### src/rtl/jk_pkg.sv
// Shared definitions for the JK flip-flop monitor: the monitor state
// encoding and the two-bit {j,k} mode constants.
package jk_pkg;

    typedef enum logic [1:0] {
        IDLE  = 2'd0,
        SYNC  = 2'd1,
        CHECK = 2'd2,
        FAIL  = 2'd3
    } state_t;

    localparam logic [1:0] HOLD = 2'b00;
    localparam logic [1:0] RST  = 2'b01;
    localparam logic [1:0] SET  = 2'b10;
    localparam logic [1:0] TGL  = 2'b11;

endpackage

### src/rtl/jk_next.sv
// Purely combinational JK next-state function. The monitor uses one
// instance for both seeding from the observed q and advancing its own
// expected value.
module jk_next
    import jk_pkg::*;
(
    input  logic j,
    input  logic k,
    input  logic qcur,
    output logic qnext
);

    // Characteristic equation of a JK flip-flop selected by the {j,k} mode
    always_comb begin
        qnext = qcur;
        case ({j, k})
            HOLD:    qnext = qcur;
            RST:     qnext = 1'b0;
            SET:     qnext = 1'b1;
            TGL:     qnext = ~qcur;
            default: qnext = qcur;
        endcase
    end

endmodule

### src/rtl/jk_monitor.sv
// JK flip-flop monitor: predicts the observed flip-flop output one cycle
// ahead, compares it, counts checked and failing cycles (saturating),
// and records which JK modes have been exercised.
// Build option: define JKMON_QD_CHECK_EN to also require qd == ~q on every
// compared cycle; without it qd is ignored.
module jk_monitor
    import jk_pkg::*;
#(
    parameter int CNT_W = 8
) (
    input  logic             clk,
    input  logic             rst,
    input  logic             en,
    input  logic             clr,
    input  logic             j,
    input  logic             k,
    input  logic             q,
    input  logic             qd,
    output logic             err,
    output logic             err_pulse,
    output logic [CNT_W-1:0] chk_cnt,
    output logic [CNT_W-1:0] err_cnt,
    output logic [3:0]       cov,
    output logic             done
);

    localparam logic [CNT_W-1:0] CNT_ONE = CNT_W'(1);

    state_t     state;
    state_t     state_nxt;
    logic       exp_q;
    logic       exp_q_nxt;
    logic       qcur_sel;
    logic       q_pred;
    logic       seeding;
    logic       comparing;
    logic       qd_bad;
    logic       mismatch;
    logic [3:0] cov_nxt;

    assign seeding   = en && (state == SYNC);
    assign comparing = en && ((state == CHECK) || (state == FAIL));

    // In SYNC the prediction is seeded from the real q; afterwards the
    // monitor advances its own expected value so a single fault is not
    // silently absorbed into the prediction.
    assign qcur_sel = (state == SYNC) ? q : exp_q;

    jk_next u_next (
        .j     (j),
        .k     (k),
        .qcur  (qcur_sel),
        .qnext (q_pred)
    );

`ifdef JKMON_QD_CHECK_EN
    assign qd_bad = (qd == q);
`else
    // qd is intentionally left dangling in this build; this net has no load.
    logic unused_qd;
    assign unused_qd = qd;
    assign qd_bad    = 1'b0;
`endif

    // A mismatched q and a non-complementary qd on the same cycle count once
    assign mismatch = comparing && ((q != exp_q) || qd_bad);

    assign done = (&cov) && !err;

    // Next-state logic; once an error has been seen the block re-enters
    // FAIL rather than CHECK after a pause, so only clr or rst clear it
    always_comb begin
        state_nxt = state;
        case (state)
            IDLE: begin
                if (en)
                    state_nxt = SYNC;
            end
            SYNC: begin
                if (!en)
                    state_nxt = IDLE;
                else if (err)
                    state_nxt = FAIL;
                else
                    state_nxt = CHECK;
            end
            CHECK: begin
                if (!en)
                    state_nxt = IDLE;
                else if (mismatch)
                    state_nxt = FAIL;
            end
            FAIL: begin
                if (!en)
                    state_nxt = IDLE;
            end
            default: state_nxt = IDLE;
        endcase
        if (clr)
            state_nxt = IDLE;
    end

    // Next expected value and coverage bit for the current {j,k} sample
    always_comb begin
        exp_q_nxt = exp_q;
        cov_nxt   = cov;
        if (seeding || comparing) begin
            exp_q_nxt         = q_pred;
            cov_nxt[{j, k}]   = 1'b1;
        end
    end

    // State register
    always_ff @(posedge clk or posedge rst) begin
        if (rst)
            state <= IDLE;
        else
            state <= state_nxt;
    end

    // Prediction, flags, coverage and saturating counters; clr beats a
    // simultaneous mismatch
    always_ff @(posedge clk or posedge rst) begin
        if (rst) begin
            exp_q     <= 1'b0;
            err       <= 1'b0;
            err_pulse <= 1'b0;
            chk_cnt   <= '0;
            err_cnt   <= '0;
            cov       <= '0;
        end else if (clr) begin
            exp_q     <= 1'b0;
            err       <= 1'b0;
            err_pulse <= 1'b0;
            chk_cnt   <= '0;
            err_cnt   <= '0;
            cov       <= '0;
        end else begin
            exp_q     <= exp_q_nxt;
            cov       <= cov_nxt;
            err_pulse <= mismatch;
            if (mismatch)
                err <= 1'b1;
            if (comparing && !(&chk_cnt))
                chk_cnt <= chk_cnt + CNT_ONE;
            if (mismatch && !(&err_cnt))
                err_cnt <= err_cnt + CNT_ONE;
        end
    end

endmodule

### config.mk
export PLATFORM = ihp-sg13g2
export DESIGN_NAME = jk_monitor
export DESIGN_NICKNAME = d
export VERILOG_FILES = /design/src/rtl/jk_pkg.sv /design/src/rtl/jk_next.sv /design/src/rtl/jk_monitor.sv
export SDC_FILE = /design/constraint.sdc
export NUM_CORES = 1
export LEC_CHECK = 0
export BUFFER_PORTS_ARGS = -buffer_cell sg13g2_buf_2
export CORE_UTILIZATION = 35
export CTS_CLUSTER_SIZE = 4
export DETAILED_ROUTE_END_ITERATION = 10
export GPL_TIMING_DRIVEN = 0
export SLEW_MARGIN = 10
export SYNTH_ARGS = -nofsm -noshare
export SYNTH_HDL_FRONTEND = slang
export SYNTH_SLANG_ARGS = --single-unit
export TNS_END_PERCENT = 10
### constraint.sdc
create_clock -name clk -period 3 [get_ports clk]
set_clock_uncertainty 0.15 [all_clocks]
set_input_delay 0.3 -clock clk [delete_from_list [all_inputs] [get_ports clk]]
set_output_delay 0.3 -clock clk [all_outputs]
set_load 0.03 [all_outputs]
# ---- Word-level counts from Yosys, hierarchy flattened
# Cells that the tools add are included.
# Widths: inputs -> output; s select.
dict set report word_totals {
  word_cells 68
  register_bits 25
}
dict set report classes {
  n_addsub 2
  eq_ne 10
  n_bitwise 2
  mux 23
  order_cmp 2
  reduce_logical 22
}
# op count
set ops {}
lappend ops {{$mux 8} 4}
lappend ops {{$add 8x1->8 const B} 2}
lappend ops {{$reduce_and 8->1} 2}
lappend ops {{$mux 2} 6}
lappend ops {{$eq 2x2->1 const B} 4}
lappend ops {{$mux 1} 8}
lappend ops {{$mux 4} 2}
lappend ops {{$pmux 2 s4} 1}
lappend ops {{$reduce_bool 2->1} 4}
lappend ops {{$logic_and 1x1->1} 7}
lappend ops {{$ne 3x3->1 const B} 2}
lappend ops {{$eq 2x1->1 const B} 2}
lappend ops {{$logic_not 2->1} 2}
lappend ops {{$ne 4x4->1 const B} 1}
lappend ops {{$or 4x4->4} 1}
lappend ops {{$pmux 1 s4} 1}
lappend ops {{$reduce_and 4->1} 1}
lappend ops {{$logic_not 1->1} 3}
lappend ops {{$lt 2x3->1 const B} 1}
lappend ops {{$reduce_and 3->1} 1}
lappend ops {{$demux 1 s2} 1}
lappend ops {{$ge 2x1->1 const B} 1}
lappend ops {{$logic_or 1x1->1} 2}
lappend ops {{$ne 1x1->1} 1}
lappend ops {{$not 1->1} 1}

# ---- Depth between registers and ports, before layout
# Gate-level depths: netlist (run 1).
dict set report logic_depth {
  ltp_word 8
  ltp_mapped 4
  mapped_depth_nobuf 3
}

# ---- Cells and area by module
# A second synthesis (run 1) with hierarchy kept.
dict set report unflattened {
  hier_cells 130
  hier_area_um2 2239.0
}
# module instances cells_each area_per_inst_um2 seq_area_each_um2
set by_module_without_submodules {}
lappend by_module_without_submodules {jk_monitor 1 128 2215.4 1224.7}
lappend by_module_without_submodules {jk_next 1 2 23.6 0.0}

# ---- Worst setup path before layout (run 1)
# OpenSTA, ideal clock, no wires.
dict set report synth_path {
  path_type {input to register}
  startpoint {input port q}
  endpoint {register err_cnt[6]}
  path_stages 3
  arrival_ns 0.806
  n_path_buf 0
  setup_slack_ns 1.906
  setup_time_ns 0.139
  path_cell_list {xnor2_1 > or4_1 > a221oi_1}
}
dict set report synth_via {
  elab_chain_cells 4
}
# item line_no
set synth_lines {}
lappend synth_lines {{start, declared} jk_monitor.sv:17} ;# input logic q,
lappend synth_lines {{$ne 1x1->1} jk_monitor.sv:66} ;# assign mismatch = comparing && ((q != exp_q) || qd_bad);
lappend synth_lines {{$logic_and 1x1->1} jk_monitor.sv:66}
lappend synth_lines {{$logic_and 1x1->1} jk_monitor.sv:146} ;# if (mismatch && !(&err_cnt))
lappend synth_lines {{$reduce_bool 2->1 (no source line)} --}
lappend synth_lines {{end signal, assigned} jk_monitor.sv:147} ;# err_cnt <= err_cnt + CNT_ONE;
lappend synth_lines {{end, declared} jk_monitor.sv:22} ;# output logic [CNT_W-1:0] err_cnt,
# No other way between the ends.
# A chain may end at the register's enable or synchronous reset.

# ---- Worst setup path in the final report (run 1)
dict set report layout_path {
  startpoint {register state[1]}
  endpoint {register err_cnt[5]}
}
dict set report layout_via {
  elab_chain_cells 6
}
# item line_no
set layout_lines {}
lappend layout_lines {{start, declared} jk_monitor.sv:29} ;# state_t state;
lappend layout_lines {{start signal, assigned} jk_monitor.sv:118} ;# state <= state_nxt;
lappend layout_lines {{$eq 2x2->1} jk_monitor.sv:42} ;# assign comparing = en && ((state == CHECK) || (state == FAIL));
lappend layout_lines {{$logic_or 1x1->1 (*)} jk_monitor.sv:42}
lappend layout_lines {{$logic_and 1x1->1 (*)} jk_monitor.sv:42}
lappend layout_lines {{$logic_and 1x1->1 (*)} jk_monitor.sv:66}
lappend layout_lines {{$logic_and 1x1->1 (*)} jk_monitor.sv:146}
lappend layout_lines {{$reduce_bool 2->1 (no source line) (*)} --}
# Every way passes the cells marked *; elsewhere a longest branch is shown, timed or not.

==> metrics.txt, run 1 <==
startpoint of the worst hold path=j; Post-Place Cells=184; first-pass GRT wire length=7940 µm; crit path DAT=1.14 ns; Hold Violations, Final=0; period utilization=0.411; sequential area share after synthesis=0.506; Layout Nets=199; Die Wd=118 µm; Synth area leaders=dfrbpq_1 (51%), a21oi_1 (4.9%), and4_1 (4.2%); Register Area=1220 µm²; CTS Buf Count=5; most common cell after layout, fill and taps aside=buf_2; Filler cells=406; main combinational cell family by area after synthesis=simple AND/OR/NAND/NOR gates; critical path, cell by cell=buf_4 -> buf_1 -> and2_1 -> nand4_1 -> a221oi_1; Final HPWL DP=3760 µm; status=completed; worst r2r dst=err_cnt[5]; Root Driver=buf_4; area leader, netlist=dfrbpq_1; Synth Net Count=154; share of power burned in registers=0.727; grt Metal2 use=0.131; max-fanout violation count=0; Core Region=6550 µm²; Core Rows=21; Slowest-stage cell, CP=dfrbpq_1; cell-internal power=531 µW; wire length per cell=25.2 µm; initial antenna violation count=0; hold path cells=2; Slew headroom=0.907; clk slew on worst S/H paths=0.05 ns; Max FO, Critical Path=8; worst hold slack=0.146 ns; RSZ-0062 raised after global routing=no; drt first pass iters=4; initial core utilization=0.370; required time of the critical path=2.90 ns; post-route ant nets=0; min cycle time layout=1.23 ns; share of cells above drive strength 1=0.193; ANT cells=0; Metal3 wire length=2130 µm; top cell type's share of synthesized area=0.506; multiplexer share of the synthesized area=0.0225; Die ar.=14000 µm²; largest net degree at the start of global routing=9; Worst IR Drop VDD=0.00280 V; Area Overhead vs Synth=17.2%; Gates resized, CTS repair=0; Comb power frac=0.054; post-synth cell types=26; Switch Pwr=97.5 µW; MaxCap Viol Count=0; Power Dens Cells=222 nW/µm²; Metal4 WL=118 µm; crit path kind=reg2reg; cell depth of the worst flop-to-flop path=5; H-tree depth=2; Synth Warn #=1; Compound-Gate Fraction of Synth Area=0.121; fmax=812 MHz; clock power share=0.219; postcts setup bufs=0; Initial DRC Count=116; tap cell count=0; DRT Metal2 WL=2590 µm; GRT Overall Usage=0.0505; clock sinks=25; Critical Path Sink Type=register; Post-CTS Hold Fix Bufs=0; busiest grt layer=Metal2; placed cell area=2750 µm²; fin cells=192; switching share of power=0.155; Setup crit start kind=register; grt ovf=0; DRC=0; hold endpoint=cov[1]; Final Cell Area=2840 µm²; setup TNS=0 ns; final wirelength=4830 µm; I/O pins=31; number of global-route vias before repair=1257; P_leak=0.242 µW; RD Place Congestion=0.507; Slew Limit Fails=0; Metal3 Track Usage GR=0.0776; Hold Crit Class=in2reg; synthesized cell area=2420 µm²; commonest non-fill, non-tap cells in the layout=buf_2 (29), dfrbpq_1 (25), inv_1 (15); Setup violations, final=0; Max stage delay on crit path=0.20 ns; GR Layer Usage Metal4=0; R2R setup slack=1.77 ns; synthesized instance count=146; height of the die=118 µm; DR vias=1250; Yosys reg bits=25; PortBufs=29; area of the multi-input gates=1070 µm²; simple-gate share of the synthesized area=0.284; via/cell ratio=6.51; CTS tree=built; clock buffer depth=2; Reg-to-Reg Start=state[1]; Synth Area per Inst=16.6 µm²; worst-margin pin slew=0.232 ns; XOR/XNOR Fraction of Synth Area=0.0120; Worst-Skew Late Latency=0.20 ns
[worst max path at each step]
stage / start / end / slack (ns) / cells after the start
6_report: state[1] / err_cnt[5] / 1.77 / 5
5_1_grt: state[1] / err_cnt[5] / 1.64 / 5
4_1_cts: state[1] / err_cnt[1] / 1.76 / 5
3_5_place_dp: en / err_cnt[6] / 1.58 / 6
3_3_place_gp: rst / err_cnt[6] / 1.67 / 2
2_1_floorplan: rst / chk_cnt[0] / 1.91 / 1
[cell families (layout without fill, tap and decap cells)]
family | count (synthesis) | count (layout)
compound gates | 28 | 28
xor+xnor | 2 | 2
buf+inv | 18 | 64
flops | 25 | 25
mux | 3 | 3
simple gates | 70 | 70
[layer usage]
metal | vias up | share of wire
Metal5 | - | 0
Metal4 | 0 | 0.024
Metal3 | 28 | 0.44
Metal2 | 581 | 0.54
Metal1 | 641 | -
[power by group through the flow]
stage               logic (µW)  clock network, µW  registers (µW)
floorplan                 18.6                  0             465
global placement          31.5                  0             463
detailed placement        34.5                  0             463
CTS                       34.7                142             457
global route              38.2                157             457
finish                    34.2                138             457
[cell usage after synthesis]
cell type	instances
nand3_1	5
buf_1	4
nor2b_1	6
and4_1	7
nor3_1	8
a21oi_1	13
nand3b_1	3
dfrbpq_1	25
and2_1	4
buf_4	1
nand4_1	5
nor4_1	4
buf_8	1
or3_2	1
nand2b_1	4
xnor2_1	1
a21o_1	2
nor2_1	9
inv_1	12
mux2_1	3
o21ai_1	7
or4_1	1
nand2_1	10
and3_1	3
xor2_1	1
a221oi_1	6
[stage by stage]
stage | util | power (µW) | setup WS [ns]
2_1_floorplan | - | 483 | 1.91
3_3_place_gp | 0.410 | 495 | 1.67
3_5_place_dp | 0.420 | 498 | 1.58
4_1_cts | 0.433 | 633 | 1.76
5_1_grt | 0.433 | 652 | 1.64
6_report | 0.433 | 629 | 1.77
[registers in the layout, summed over array words and instances, names as in the netlist]
name and cells:
state 2, err 1, exp_q 1, err_cnt 8, chk_cnt 8, err_pulse 1, cov 4
[critical path, delay by kind of cell, from the launching register on]
family	cells	cell delay, ns
DFF	1	0.20
and+or+nand+nor	2	0.33
buffers and inverters	2	0.24
AOI/OAI and AO/OA	1	0.17
[area by class of cell]
cell class / instances / share of cell area
multi-input combinational: 103 / 0.375
inverter: 12 / 0.0230
buffer: 6 / 0.0236
sequential: 25 / 0.431
clock inverter: 3 / 0.00575
timing repair buffer: 38 / 0.116
clock buffer: 5 / 0.0256
(Power assumes the default switching activity.)
==> inputs of run 2 (changes only) <==
Settings changed: ABC_AREA set to 1.
Clock period 3 ns to 1.1 ns, I/O delays scaled along.
==> run 2 against run 1 <==
The flow now finishes with violations (setup timing). Synthesized area is 1.0% lower. Synthesized cell count up 16%. Fmax up 2.9%. Sequential power grew to 2.7 times the previous value. Hold slack lost 0.13 ns. Sequential share of layout area decreased by 2.7 points. Register-to-register slack lost 1.9 ns. Global-route usage decreased by 0.18 points. Wire length decreased by 1.9%. Non-clock buffer count is 15 higher. Clock power increased to 2.7 times the previous value. Highest routed layer unchanged.
==> metrics.txt, run 2 <==
status=complete, but fails checks; failing checks=setup timing; Metal4 WL=171 µm; switching share of power=0.159; GRT Overall Usage=0.0487; initial antenna violation count=0; Synth Area per Inst=14.2 µm²; clock buffer depth=2; I/O pins=31; most frequent cell after synthesis=nand2_1; Synth Flop Type=dfrbpq_1; Root Driver=buf_4; post-route ant nets=0; Die ar.=13900 µm²; Setup crit start kind=register; Power Dens Cells=570 nW/µm²; commonest non-fill, non-tap cells in the layout=buf_2 (32), nand2_1 (26), inv_1 (24); Die Wd=118 µm; P_leak=0.228 µW; Final Cell Area=3060 µm²; Filler cells=403; DR vias=1274; min cycle time layout=1.20 ns; Synth Net Count=177; Hold Violations, Final=0; RSZ-0062 raised after global routing=yes; Switch Pwr=276 µW; final worst slack=-0.0972 ns; top cell type's share of synthesized area=0.511; share of cells above drive strength 1=0.293; clk slew on worst S/H paths=0.05 ns; first-pass GRT wire length=7600 µm; Area Overhead vs Synth=27.5%; tap cell count=0; Slew Limit Fails=0; area leader, netlist=dfrbpq_1; Hold Crit Class=in2reg; grt ovf=0; most common cell after layout, fill and taps aside=buf_2; Synth area leaders=dfrbpq_1 (51%), nand2_1 (11%), nand3_1 (7.9%); CTS tree=built; DRT Metal2 WL=2660 µm; Slew headroom=0.912; drt first pass iters=4; via/cell ratio=5.49; Metal3 wire length=1910 µm; startpoint of the worst hold path=q; synthesized cell area=2400 µm²; final wirelength=4740 µm; Critical Path Sink Type=register; post-synth cell types=19; PortBufs=28; fmax=835 MHz; Core Rows=21; Yosys reg bits=25; Worst IR Drop VDD=0.00622 V; Total Power=1740 µW; crit path DAT=1.13 ns; clock power share=0.216; crit path kind=reg2reg; Reg-to-Reg Start=err_cnt[0]; CP Launch Point=err_cnt[0]; pre-CTS WS=-0.447 ns; placed cell area=2720 µm²; MaxCap Viol Count=0; Setup violations, final=14; period utilization=1.09; ANT cells=0; synthesized instance count=169; Commonest cells post-synth=nand2_1 (36), dfrbpq_1 (25), inv_1 (24); required time of the critical path=1.03 ns; Post-Place Cells=204; sequential area share after synthesis=0.511; Worst-Skew Late Latency=0.19 ns; initial core utilization=0.368; biggest regs=chk_cnt: 8 flops, err_cnt: 8 flops, cov: 4 flops; Core Region=6520 µm²; cell-internal power=1460 µW; fin cells=232; H-tree depth=2; Comb power frac=0.064; wire length per cell=20.4 µm; Final HPWL DP=3350 µm; max-fanout violation count=0; utilization after layout=0.469; RD Place Congestion=0.455; number of global-route vias before repair=1238; R2R setup slack=-0.1 ns; Layout Nets=239; clock sinks=25; share of power burned in registers=0.720; CTS Buf Count=5; Max FO, Critical Path=7; Synth Warn #=1; DRC=0; worst-margin pin slew=0.222 ns; largest net degree at the start of global routing=9; Initial DRC Count=55; height of the die=118 µm
-- run 2: changes by cell type in the layout (fill, tap and decap cells not counted), moves of 7 or more --
cell,before,now
nand2_1,10,26
nand3_1,5,21
nand2_2,0,13
buf_1,13,22
inv_1,15,24
and4_1,7,0
-- run 2: final timing paths --
kind / endpoint / cells past startpoint
setup / recovery: err_cnt[2] / 11
hold / removal: err_pulse / 4
setup reg to reg: err_cnt[2] / 11
hold reg to reg: chk_cnt[7] / 2
max in group asynchronous: cov[2] / 4
min in group asynchronous: err_cnt[5] / 3
-- run 2: worst max-delay path, cell delays in order, from the launching register on --
cell and delay [ns]:
dfrbpq_2 0.20, nand2_2 0.06, nor2b_2 0.07, nand2_2 0.06, nor2b_2 0.08, inv_2 0.04
nor2b_2 0.06, nand3_1 0.08, buf_4 0.09, nand2_2 0.08, nand2_2 0.07, nand2_1 0.03
-- run 2: area by class of cell --
class                      count  area (µm²)  share of cell area
clock inverter                 3        16.3             0.00534
inverter                      24         140              0.0457
timing repair buffer          55         490               0.160
clock buffer                   5        72.6              0.0238
buffer                         4        38.1              0.0125
multi-input combinational    116        1060               0.348
sequential                    25        1240               0.404
-- run 2: layer usage --
layer,global-route usage,vias to the layer above,share of wire
Metal5,0,-,0
Metal4,0,0,0.036
Metal3,0.0684,32,0.40
Metal2,0.135,548,0.56
Metal1,-,694,-
-- run 2: cell families (layout without fill, tap and decap cells) --
family          Yosys count  after routing  share of synthesized area
buf+inv                  28             91                     0.0704
simple gates             99             99                      0.346
xor+xnor                  2              2                     0.0121
mux                       1              1                    0.00757
compound gates           14             14                     0.0530
flops                    25             25                      0.511
-- run 2: what timing repair did --
item,4_1_cts,5_1_grt
pin swaps,7,6
hold buffers,3,0
resized for setup,12,10
setup endpoints to repair,17,22
endpoints found under the hold margin,6,0
setup buffers,13,4
-- run 2: power groups by stage --
stage,clock network (µW),logic [µW],registers (µW)
detailed placement,0,101,1270
CTS,387,112,1250
global placement,0,94.2,1270
global route,423,125,1250
finish,375,111,1250
floorplan,0,56.3,1280
-- run 2: through the flow --
step	setup TNS, ns	hold WS, ns
after floorplan	-2.85	0.0631
after global placement	-5.51	0.139
after detailed placement	-4.93	0.149
after CTS	-0.952	0.0190
after global routing	-2.64	0.0287
final	-1.08	0.0188
==> inputs of run 3 (changes only) <==
==> constraint.sdc (replaced) <==
create_clock -name clk -period 1.1 [get_ports clk]
set_clock_uncertainty 0.15 [all_clocks]
set_input_delay 0.165 -clock clk [delete_from_list [all_inputs] [get_ports clk]]
set_output_delay 0.165 -clock clk [all_outputs]
set_load 0.03 [all_outputs]
==> run 3 against run 2 <==
The run still ends with setup timing unresolved. Via count barely moved. Power fell by 0.11%. Wire length fell by 0.72%. Final area fell by 1.0%. Final cell count fell by 0.86%. Sequential share of layout area rose by 0.41 points. Critical path depth did not move. Highest routed layer unchanged.
==> metrics.txt, run 3 (synthesis gave the netlist of run 2 again) <==
status=complete, but fails checks; failing checks=setup timing; number of global-route vias before repair=1238; MaxCap Viol Count=0; fmax=833 MHz; Power Dens Cells=575 nW/µm²; crit path kind=reg2reg; final wirelength=4710 µm; max-fanout violation count=0; Core Rows=21; period utilization=1.09; Root Driver=buf_4; Die ar.=13900 µm²; CP Launch Point=err_cnt[0]; Critical Path Sink Type=register; Final HPWL DP=3350 µm; Area Overhead vs Synth=26.2%; final worst slack=-0.101 ns; worst-margin pin slew=0.223 ns; crit path DAT=1.13 ns; pre-CTS WS=-0.447 ns; required time of the critical path=1.03 ns; Worst IR Drop VDD=0.00623 V; Worst-Skew Late Latency=0.20 ns; P_leak=0.229 µW; I/O pins=31; Setup crit start kind=register; hold path cells=3; DRC=0; area of the multi-input gates=1060 µm²; startpoint of the worst hold path=k; Initial DRC Count=86; Layout Nets=237; tap cell count=0; first-pass GRT wire length=7580 µm; Hold Violations, Final=0; share of cells above drive strength 1=0.300; RD Place Congestion=0.455; Register Area=1240 µm²; GRT Overall Usage=0.0486; most common cell after layout, fill and taps aside=buf_2; H-tree depth=2; grt ovf=0; Max FO, Critical Path=7; Setup violations, final=14; largest net degree at the start of global routing=9; Core Region=6520 µm²; clk slew on worst S/H paths=0.05 ns; R2R setup slack=-0.10 ns; DR vias=1273; Slew headroom=0.911; biggest regs=chk_cnt: 8 flops, err_cnt: 8 flops, cov: 4 flops; via/cell ratio=5.53; ANT cells=0; initial core utilization=0.368; wire length per cell=20.5 µm; Reg-to-Reg Start=err_cnt[0]; Filler cells=408; hold endpoint=cov[1]; clock sinks=25; initial antenna violation count=0; worst r2r dst=err_cnt[2]; CTS Buf Count=5; Hold Crit Class=in2reg; min cycle time layout=1.20 ns; drt first pass iters=4; commonest non-fill, non-tap cells in the layout=buf_2 (33), nand2_1 (26), inv_1 (24); Slew Limit Fails=0; worst hold slack=0.0114 ns; Die Wd=118 µm; CTS tree=built; RSZ-0062 raised after global routing=yes; clock buffer depth=2; PortBufs=28; height of the die=118 µm; post-route ant nets=0; Total Power=1740 µW; cell depth of the worst flop-to-flop path=11
==> run 3: cell count changes in the layout (fill, tap and decap cells not counted), sizes merged <==
| cell | change |
|---|---|
| dlygate4sd3 | -2 |
==> run 3: stage by stage <==
step | cells | util | TNS [ns] | cell area [µm²]
floorplan | 169 | - | -2.85 | 2410
global placement | 197 | 0.409 | -6.94 | 2670
detailed placement | 204 | 0.417 | -5.08 | 2720
CTS | 226 | 0.454 | -0.952 | 2960
global route | 230 | 0.464 | -2.69 | 3020
finish | 230 | 0.464 | -1.10 | 3020
==> run 3: power by group <==
group,switching (µW),total [µW],internal [µW]
Combinational,70.1,108,38.0
Sequential,7.13,1250,1250
Clock,200,377,176
==> run 3: worst max path at each step <==
stage,end
floorplan,chk_cnt[6]
global placement,chk_cnt[2]
detailed placement,chk_cnt[2]
CTS,chk_cnt[6]
global route,err_cnt[2]
finish,err_cnt[2]
==> run 3: critical path, cell delays in order (launching register included) <==
cell	delay (ns)
dfrbpq_2	0.19
nand2_2	0.07
nor2b_2	0.07
nand2_2	0.06
nor2b_2	0.08
inv_2	0.04
nor2b_2	0.06
nand3_1	0.08
buf_4	0.09
nand2_2	0.09
nand2_2	0.07
nand2_1	0.03
==> run 3: final cells by class <==
cell class | count | area share
Buffer | 4 | 0.0126
Clock buffer | 5 | 0.0240
Clock inverter | 3 | 0.00540
Inverter | 24 | 0.0462
Multi-Input combinational cell | 116 | 0.352
Sequential cell | 25 | 0.409
Timing Repair Buffer | 53 | 0.152
==> run 3: metal layers <==
layer | up-vias | wire (µm) | global-route usage
Metal1 | 690 | - | -
Metal2 | 551 | 2680 | 0.134
Metal3 | 32 | 1910 | 0.0686
Metal4 | 0 | 115 | 0
Metal5 | - | 0 | 0
==> run 3: timing repair <==
item | in CTS | in global routing
pin swaps | 7 | 6
endpoints found under the setup margin | 17 | 23
setup buffers | 13 | 4
hold buffers | 1 | 0
gates resized for setup | 12 | 11
endpoints found under the hold margin | 1 | 0
